File: src/rtl/dmem_block_mover_if.sv
// Memory-side port of the block mover: single-word read/write requests,
// returned read data and the memory's completion strobe.
interface dmem_block_mover_if #(
    parameter int ADDR_W = 15,
    parameter int DATA_W = 48
);
    logic [ADDR_W-1:0] addr;
    logic              read;
    logic              write;
    logic [DATA_W-1:0] wdata;
    logic [DATA_W-1:0] rdata;
    logic              mdone;

    // Engine side: issues requests, consumes data and completion.
    modport master (
        output addr,
        output read,
        output write,
        output wdata,
        input  rdata,
        input  mdone
    );

    // Memory side: serves requests and signals completion.
    modport slave (
        input  addr,
        input  read,
        input  write,
        input  wdata,
        output rdata,
        output mdone
    );
endinterface

File: src/rtl/dmem_block_mover.sv
// Block copy/fill engine for the data memory port. Moves one word at a time
// using single-cycle read/write requests and waits on the memory's done
// strobe between them. Owns the memory port whenever busy.
//
// state | meaning
// ------+----------------------------------------------------------
// IDLE  | waiting for a start; address/data outputs hold last values
// RD    | one-cycle read request at the current source address
// RWAIT | waiting for read completion; captures the returned word
// WR    | one-cycle write request at the current destination address
// WWAIT | waiting for write completion; advances pointers, decides exit
module dmem_block_mover #(
    parameter int ADDR_W = 15,
    parameter int DATA_W = 48
) (
    input  logic              clk,
    input  logic              reset,
    input  logic              i_start,
    input  logic              i_fill,
    input  logic [ADDR_W-1:0] i_src,
    input  logic [ADDR_W-1:0] i_dst,
    input  logic [ADDR_W-1:0] i_count,
    input  logic [DATA_W-1:0] i_pattern,
    input  logic              i_abort,
    dmem_block_mover_if.master mem,
    output logic              o_busy,
    output logic              o_done,
    output logic              o_aborted,
    output logic [ADDR_W-1:0] o_remaining
);

    typedef enum logic [2:0] {
        IDLE  = 3'd0,
        RD    = 3'd1,
        RWAIT = 3'd2,
        WR    = 3'd3,
        WWAIT = 3'd4
    } state_t;

    state_t            state_q;
    state_t            state_d;

    logic [ADDR_W-1:0] src_q;
    logic [ADDR_W-1:0] dst_q;
    logic [ADDR_W-1:0] rem_q;
    logic [ADDR_W-1:0] addr_q;
    logic [DATA_W-1:0] pattern_q;
    logic [DATA_W-1:0] wdata_q;
    logic              fill_q;
    logic              abort_q;
    logic              done_q;
    logic              aborted_q;

    logic              read_c;
    logic              write_c;
    logic              busy_c;
    logic              abort_now;
    logic              last_word;
    logic              word_done;
    logic              exit_now;
    logic [ADDR_W-1:0] src_inc;
    logic [ADDR_W-1:0] dst_inc;

    // An abort raised in the very cycle the write completes still counts;
    // the pointer increments wrap naturally at the top of the address space.
    assign abort_now = abort_q | i_abort;
    assign last_word = (rem_q == ADDR_W'(1));
    assign word_done = (state_q == WWAIT) && mem.mdone;
    assign exit_now  = word_done && (last_word || abort_now);
    assign src_inc   = src_q + ADDR_W'(1);
    assign dst_inc   = dst_q + ADDR_W'(1);

    // State register.
    always_ff @(posedge clk) begin
        if (reset) begin
            state_q <= IDLE;
        end else begin
            state_q <= state_d;
        end
    end

    // Next-state selection and request strobes.
    always_comb begin
        state_d = state_q;
        read_c  = 1'b0;
        write_c = 1'b0;
        busy_c  = 1'b1;
        unique case (state_q)
            IDLE: begin
                busy_c = 1'b0;
                if (i_start && (i_count != '0)) begin
                    state_d = i_fill ? WR : RD;
                end
            end
            RD: begin
                read_c  = 1'b1;
                state_d = RWAIT;
            end
            RWAIT: begin
                if (mem.mdone) begin
                    state_d = WR;
                end
            end
            WR: begin
                write_c = 1'b1;
                state_d = WWAIT;
            end
            WWAIT: begin
                if (mem.mdone) begin
                    if (last_word || abort_now) begin
                        state_d = IDLE;
                    end else begin
                        state_d = fill_q ? WR : RD;
                    end
                end
            end
            default: begin
                state_d = IDLE;
                busy_c  = 1'b0;
            end
        endcase
    end

    // Datapath: operand latches, address/data presented to memory, status.
    // The address for the next request is loaded on the edge that enters
    // RD or WR so it is already stable during the one-cycle request.
    always_ff @(posedge clk) begin
        if (reset) begin
            src_q     <= '0;
            dst_q     <= '0;
            rem_q     <= '0;
            addr_q    <= '0;
            pattern_q <= '0;
            wdata_q   <= '0;
            fill_q    <= 1'b0;
            abort_q   <= 1'b0;
            done_q    <= 1'b0;
            aborted_q <= 1'b0;
        end else begin
            done_q <= 1'b0;
            if (state_q != IDLE && i_abort) begin
                abort_q <= 1'b1;
            end
            case (state_q)
                IDLE: begin
                    abort_q <= 1'b0;
                    if (i_start) begin
                        src_q     <= i_src;
                        dst_q     <= i_dst;
                        rem_q     <= i_count;
                        fill_q    <= i_fill;
                        pattern_q <= i_pattern;
                        aborted_q <= 1'b0;
                        if (i_count == '0) begin
                            done_q <= 1'b1;
                        end else if (i_fill) begin
                            addr_q  <= i_dst;
                            wdata_q <= i_pattern;
                        end else begin
                            addr_q <= i_src;
                        end
                    end
                end
                RWAIT: begin
                    if (mem.mdone) begin
                        wdata_q <= mem.rdata;
                        addr_q  <= dst_q;
                    end
                end
                WWAIT: begin
                    if (mem.mdone) begin
                        src_q <= src_inc;
                        dst_q <= dst_inc;
                        rem_q <= rem_q - ADDR_W'(1);
                        if (exit_now) begin
                            done_q    <= 1'b1;
                            aborted_q <= abort_now && !last_word;
                            abort_q   <= 1'b0;
                        end else if (fill_q) begin
                            addr_q  <= dst_inc;
                            wdata_q <= pattern_q;
                        end else begin
                            addr_q <= src_inc;
                        end
                    end
                end
                default: begin
                end
            endcase
        end
    end

    assign mem.addr    = addr_q;
    assign mem.wdata   = wdata_q;
    assign mem.read    = read_c;
    assign mem.write   = write_c;
    assign o_busy      = busy_c;
    assign o_done      = done_q;
    assign o_aborted   = aborted_q;
    assign o_remaining = rem_q;

endmodule

File: src/flat_wrapper.sv
// flat-port wrapper written by rule: the top's interface ports become plain ports
module dmem_block_mover_flat 
#(
    parameter int ADDR_W = 15,
    parameter int DATA_W = 48
)
  (clk, reset, i_start, i_fill, i_src, i_dst, i_count, i_pattern, i_abort, o_busy, o_done, o_aborted, o_remaining, mem_addr, mem_read, mem_write, mem_wdata, mem_rdata, mem_mdone);
  dmem_block_mover_if #(.ADDR_W(ADDR_W), .DATA_W(DATA_W)) mem_i ();
  input  logic clk;
  input  logic reset;
  input  logic i_start;
  input  logic i_fill;
  input  logic [ADDR_W-1:0] i_src;
  input  logic [ADDR_W-1:0] i_dst;
  input  logic [ADDR_W-1:0] i_count;
  input  logic [DATA_W-1:0] i_pattern;
  input  logic i_abort;
  output logic o_busy;
  output logic o_done;
  output logic o_aborted;
  output logic [ADDR_W-1:0] o_remaining;
  output wire logic [$bits(mem_i.addr)-1:0] mem_addr;
  output wire logic [$bits(mem_i.read)-1:0] mem_read;
  output wire logic [$bits(mem_i.write)-1:0] mem_write;
  output wire logic [$bits(mem_i.wdata)-1:0] mem_wdata;
  input wire logic [$bits(mem_i.rdata)-1:0] mem_rdata;
  input wire logic [$bits(mem_i.mdone)-1:0] mem_mdone;
  assign mem_addr = mem_i.addr;
  assign mem_read = mem_i.read;
  assign mem_write = mem_i.write;
  assign mem_wdata = mem_i.wdata;
  assign mem_i.rdata = mem_rdata;
  assign mem_i.mdone = mem_mdone;
  dmem_block_mover #(.ADDR_W(ADDR_W), .DATA_W(DATA_W)) u_core (.clk(clk), .reset(reset), .i_start(i_start), .i_fill(i_fill), .i_src(i_src), .i_dst(i_dst), .i_count(i_count), .i_pattern(i_pattern), .i_abort(i_abort), .mem(mem_i), .o_busy(o_busy), .o_done(o_done), .o_aborted(o_aborted), .o_remaining(o_remaining));
endmodule
File: config.mk
export PLATFORM = asap7
export DESIGN_NAME = dmem_block_mover_flat
export DESIGN_NICKNAME = d
export VERILOG_FILES = /design/src/rtl/dmem_block_mover_if.sv /design/src/rtl/dmem_block_mover.sv /design/src/flat_wrapper.sv
export SDC_FILE = /design/constraint.sdc
export NUM_CORES = 1
export LEC_CHECK = 0
export BUFFER_PORTS_ARGS = -buffer_cell BUFx2_ASAP7_75t_R
export CORE_ASPECT_RATIO = 1.2
export CORE_UTILIZATION = 60
export CORNER = TC
export CTS_CLUSTER_SIZE = 10
export DETAILED_ROUTE_END_ITERATION = 10
export PLACE_DENSITY_LB_ADDON = 0.08
export SLEW_MARGIN = 20
export SYNTH_ARGS = -nofsm -noshare
export SYNTH_HDL_FRONTEND = slang
export SYNTH_SLANG_ARGS = --single-unit
File: constraint.sdc
# times in ps, capacitances in fF
create_clock -name clk -period 585 [get_ports clk]
set_input_delay 175.5 -clock clk [delete_from_list [all_inputs] [get_ports clk]]
set_output_delay 175.5 -clock clk [all_outputs]
set_load 1 [all_outputs]
Yosys cells after proc, flatten, opt, wreduce, memory -nomap -nowiden
Cells that the tools add are included.

Output and inout port bits: 83. ROM bits: 0. Memories: 0. Bits in latches: 0. RAM bits: 0. Flip-flop bits (word level): 163.

Order comparisons: 0. Reduce and logical (&&, ||, !) cells: 20. Mux-type cells: 48. Shift-type cells: 0. Add/sub/neg operators: 3. Equality and inequality tests: 14. Divide/modulo/power cells: 0. Multipliers: 0. Bitwise operators: 1.

Operators by type and width (count): 48-bit two-way mux (7); 15-bit two-way mux (13); 48-bit case mux with 3 select lines (1); 15-bit case mux with 2 select lines (3); 15-bit case mux with 3 select lines (1); 15-bit by 1-bit adder with 15-bit output, second input constant (2); 15-bit by 1-bit equality test with 1-bit output, second input constant (1); 15-bit logical NOT (1); 3-bit case mux with 5 select lines (1); 15-bit nonzero test (1); 15-bit by 1-bit subtractor with 15-bit output, second input constant (1); 1-bit two-way mux (13); 3-bit two-way mux (4); 2-bit != test, second input constant (6); 8-bit AND reduction (1); 3-bit by 2-bit equality test with 1-bit output, second input constant (2); 2-bit by 1-bit != test with 1-bit output, second input constant (3); 1-bit case mux with 2 select lines (3); 3-bit AND reduction (2); 6-bit AND reduction (1); 3-bit nonzero test (2); 1-bit logical AND (5); 2-bit two-way mux (2); 4-bit AND reduction (1); 9 further kinds (9).

Depth between registers and ports, before layout
Depth after elaboration: 6. Depth in mapped cells: 9.

Worst setup path after synthesis
Ideal clock, no wire load.

Kind: input to register. From: input port i_count[2]. To: register u_core.wdata_q[10], in the netlist u_core.mem.wdata[10]. Stages: 7. Data arrival time: 414.0 ps. Required time: 564.9 ps. Setup slack: 150.8 ps. Path through: OR4x1 -> OR5x1 -> NAND3x1 -> AO211x2 -> BUFx4f -> BUFx2 -> OA211x2.

Longest elaborated chain between the ends: 3.

RTL lines: start: declaration (line flat_wrapper.sv:15) `input logic [ADDR_W-1:0] i_count;`; 15-bit logical NOT (line dmem_block_mover.sv:154) `if (i_count == '0) begin`; 2-bit != test (no line); 8-bit AND reduction (no line); end signal: assignment (line dmem_block_mover.sv:158) `wdata_q <= i_pattern;`; end signal: assignment (line dmem_block_mover.sv:166) `wdata_q <= mem.rdata;`; end signal: assignment (line dmem_block_mover.sv:181) `wdata_q <= pattern_q;`; end: declaration (line dmem_block_mover.sv:48) `logic [DATA_W-1:0] wdata_q;`.

No other way between the ends. A chain may end at the register's enable or synchronous reset.

Final worst setup path
From: register u_core.state_q[2]. To: output port o_busy.

Longest elaborated chain between the ends: 3. Elaborated cells on any way between the ends: 6. Classes of those cells: eq/ne: 4; mux: 1; reduce/logical: 1.

RTL lines: start: declaration (line dmem_block_mover.sv:40) `state_t state_q;`; start signal: assignment (line dmem_block_mover.sv:78) `state_q <= state_d;`; 3-bit by 1-bit equality test with 1-bit output (tied with other cells) (line dmem_block_mover.sv:88) `unique case (state_q)`; 4-bit OR reduction (no line) (*); 1-bit two-way mux (*) (line dmem_block_mover.sv:88); end: declaration (line flat_wrapper.sv:18) `output logic o_busy;`.

Mark *: on every way between the ends. The rest lies on a longest branch, timed or not.

==> summary.md <==
| Metric | Value |
|---|---|
| DRT M2 WL | 1090 µm |
| GRT busiest layer | M2 |
| Synthesized cell area | 136 µm² |
| M2 GRT Util | 28.8% |
| Routed Antenna Nets | 0 |
| Port Buf Inserts | 229 |
| DRC Markers | 0 |
| # clock sinks | 163 |
| Slowest Stage Delay on Critical Path | 91 ps |
| Area growth syn-to-layout | 16.2% |
| M4 wire len | 375 µm |
| Drt first pass iters | 4 |
| Worst Skew | 6.12 ps |
| Syn Inst Count | 1090 |
| Endpoints failing setup | 0 |
| Outcome | finished clean |
| Number of placed cells counting well taps | 1356 |
| WL M3 | 1480 µm |
| GPL Wtd Cong | 0.552 |
| Top cells by area, synth | DFFHQNx1 (35%), OA211x2 (11%), NAND2x1 (9.0%), AO221x1 (6.0%), AO21x1 (4.8%) |
| Final setup margin | 64.7 ps |
| Starting Density | 61.3% |
| Most common cell after layout, fill and taps aside | BUFx2 |
| Vias in the first global route | 9954 |
| Crit path max fanout | 16 |
| Slowest cell on crit path | DFFHQNx1 |
| Skew-Pair Late Insertion Delay | 86 ps |
| CP Class | register to primary output |
| Highest-count cells in the layout ignoring fill and taps | BUFx2 (229), DFFHQNx1 (163), NAND2x1 (140), OA211x2 (124), INVx1 (116) |
| Largest net degree at the start of global routing | 119 |
| Leading area contributor after synthesis | DFFHQNx1 |
| Core ar. | 221 µm² |
| Max cap viols | 0 |
| Worst-path clk slew | 18 ps |
| Yosys warns | 1 |
| Peak supply drop | 3.28 mV |
| Via density | 7.82 |
| Initial DRC Count | 303 |
| Worst Setup End Kind | primary output |
| R2R Path Start | u_core.state_q[2] |
| Post-synth top area share | 35.0% |
| Worst path cell trace | INVx1, XNOR2x2, BUFx2 |
| Total grt overflow | 0 |
| Slew margin rel. | 18.1% |
| Critical hold path startpoint | u_core.o_aborted |
| Diode count | 0 |
| Post_cts resized | 0 |
| Fmax | 1.92 GHz |
| Die Area | 290 µm² |
| Part of the cycle the worst path needs | 88.9% |
| Fin nets | 1402 |
| RSZ-0062 raised after global routing | false |
| Post-layout minimum cycle time | 520 ps |
| Hold WS | 64.4 ps |
| Row count | 60 |
| GRT M3 Usage | 25.3% |
| CP arrival | 345 ps |
| First-pass GRT wire length | 4800 µm |
| Slew Viols, Final | 0 |
| Final hold violations | 0 |
| Fin Setup TNS | 0 ps |
| Pwr Density | 8280 nW/µm² |
| Static leakage | 130 nW |
| Tot Pwr | 0.00130 W |
| Seq/Total Area, Yosys | 35.0% |
| Clock root buffer | BUFx4 |
| Vias | 10852 |
| Share of cells above drive strength 1 | 39.5% |
| Non-filler cells, final | 1387 |
| Wire length per cell | 2.23 µm |
| Num CTS Buffers | 17 |
| Distinct cells, synth | 41 |
| CTS Hold Buffers Added | 0 |
| IO Pins | 230 |
| Post-CTS setup buffer count | 0 |
| Critical Path Start Type | register |
| Setup crit start | u_core.state_q[2] |
| CTS tree | built |
| Required @ worst endpoint | 410 ps |
| Die width | 15.7 µm |
| Die height | 18.5 µm |
| Dpl hpwl | 2100 µm |
| Worst Tran Pin Value | 262 ps |
| Clk buf depth | 2 |
| Place WS | 103 ps |
| M4 Resource Use GR | 3.19% |
| #FFs+latches synth | 163 |
| Synth Area per Inst | 0.124 µm² |
| H-tree Lvls | 4 |
| Total global-route track usage | 12.6% |
| Total Wirelength | 3090 µm |
| Post-synth net total | 1237 |
| Hold crit path type | register to register |
## layer usage
layer	share of wire, %	up-vias
M2	35	5703
M6	0	0
M7	0	-
M4	12	145
M3	48	820
M1	-	4184
M5	4.9	0
## synth_stat cells
| cell | instances |
|---|---|
| NAND2x1 | 140 |
| OR3x1 | 26 |
| AO22x1 | 15 |
| AND5x1 | 2 |
| DFFHQNx1 | 163 |
| OR4x2 | 2 |
| OAI22x1 | 5 |
| AOI21x1 | 13 |
| AND3x1 | 26 |
| XNOR2x2 | 14 |
| INVx2 | 1 |
| BUFx4f | 1 |
| OAI21x1 | 18 |
| AO222x2 | 3 |
| AOI211x1 | 8 |
| AO221x1 | 56 |
| OA222x2 | 3 |
| BUFx3 | 8 |
| OR2x2 | 3 |
| AO211x2 | 2 |
| AOI221x1 | 1 |
| BUFx2 | 84 |
| OR3x2 | 1 |
| INVx1 | 117 |
| AOI22x1 | 2 |
| AO33x2 | 1 |
| XOR2x2 | 2 |
| NAND3x1 | 2 |
| OR4x1 | 15 |
| OR5x1 | 2 |
| AND2x2 | 50 |
| OA21x2 | 20 |
| AND4x1 | 12 |
| BUFx6f | 2 |
| AO21x1 | 74 |
| OA211x2 | 124 |
| OA22x2 | 1 |
| XNOR2x1 | 2 |
| AO32x1 | 9 |
| OR2x4 | 1 |
| NOR2x1 | 59 |
## registers in the layout (all words and copies together) (netlist names)
register and flops:
u_core.abort_q 1, u_core.o_done 1, u_core.fill_q 1, u_core.mem.wdata 48
u_core.pattern_q 48, u_core.src_q 15, u_core.o_remaining 15, u_core.dst_q 15
u_core.mem.addr 15, u_core.o_aborted 1, u_core.state_q 3
## worst max-delay path: cells and delay by family (launching register included)
family    cells  cell delay, ps
flops         1              91
xor+xnor      1              55
buf+inv       2             110
## cell type report
class                      count  area [µm²]
sequential                   163        47.5
timing repair buffer         241        18.2
clock buffer                  21        5.12
multi-input combinational    714        75.7
clock inverter                10        2.39
inverter                     118        5.21
fill                        1184        63.7
tap                          120        3.50
## metrics by stage
step	util, %	instance area (µm²)
floorplan	-	136
global placement	67.8	150
detailed placement	67.8	150
CTS	71.2	158
global route	71.2	158
finish	71.2	158
## power by group
part           internal, W  switching, W  total [W]
Combinational     0.000228      0.000223   0.000451
Sequential        0.000446     0.0000618   0.000508
Clock             0.000199      0.000146   0.000345
## path summary, 6_finish.rpt
| kind | end | slack, ps | cells after the start |
|---|---|---|---|
| setup / recovery | o_busy | 65 | 3 |
| hold / removal | u_core.o_aborted | 64 | 2 |
| setup reg to reg | u_core.mem.wdata[20] | 107 | 6 |
| hold reg to reg | u_core.o_aborted | 64 | 2 |
## logic make-up (layout without fill, tap and decap cells)
| kind of cell | count (synthesis) | count (layout) | synth area share (%) |
|---|---|---|---|
| and+or+nand+nor | 341 | 341 | 22.5 |
| AOI/OAI and AO/OA | 355 | 355 | 31.1 |
| xor gates and xnor gates | 18 | 18 | 2.15 |
| DFF | 163 | 163 | 35.0 |
| buffers and inverters | 213 | 390 | 9.15 |
(Power assumes the default switching activity.)
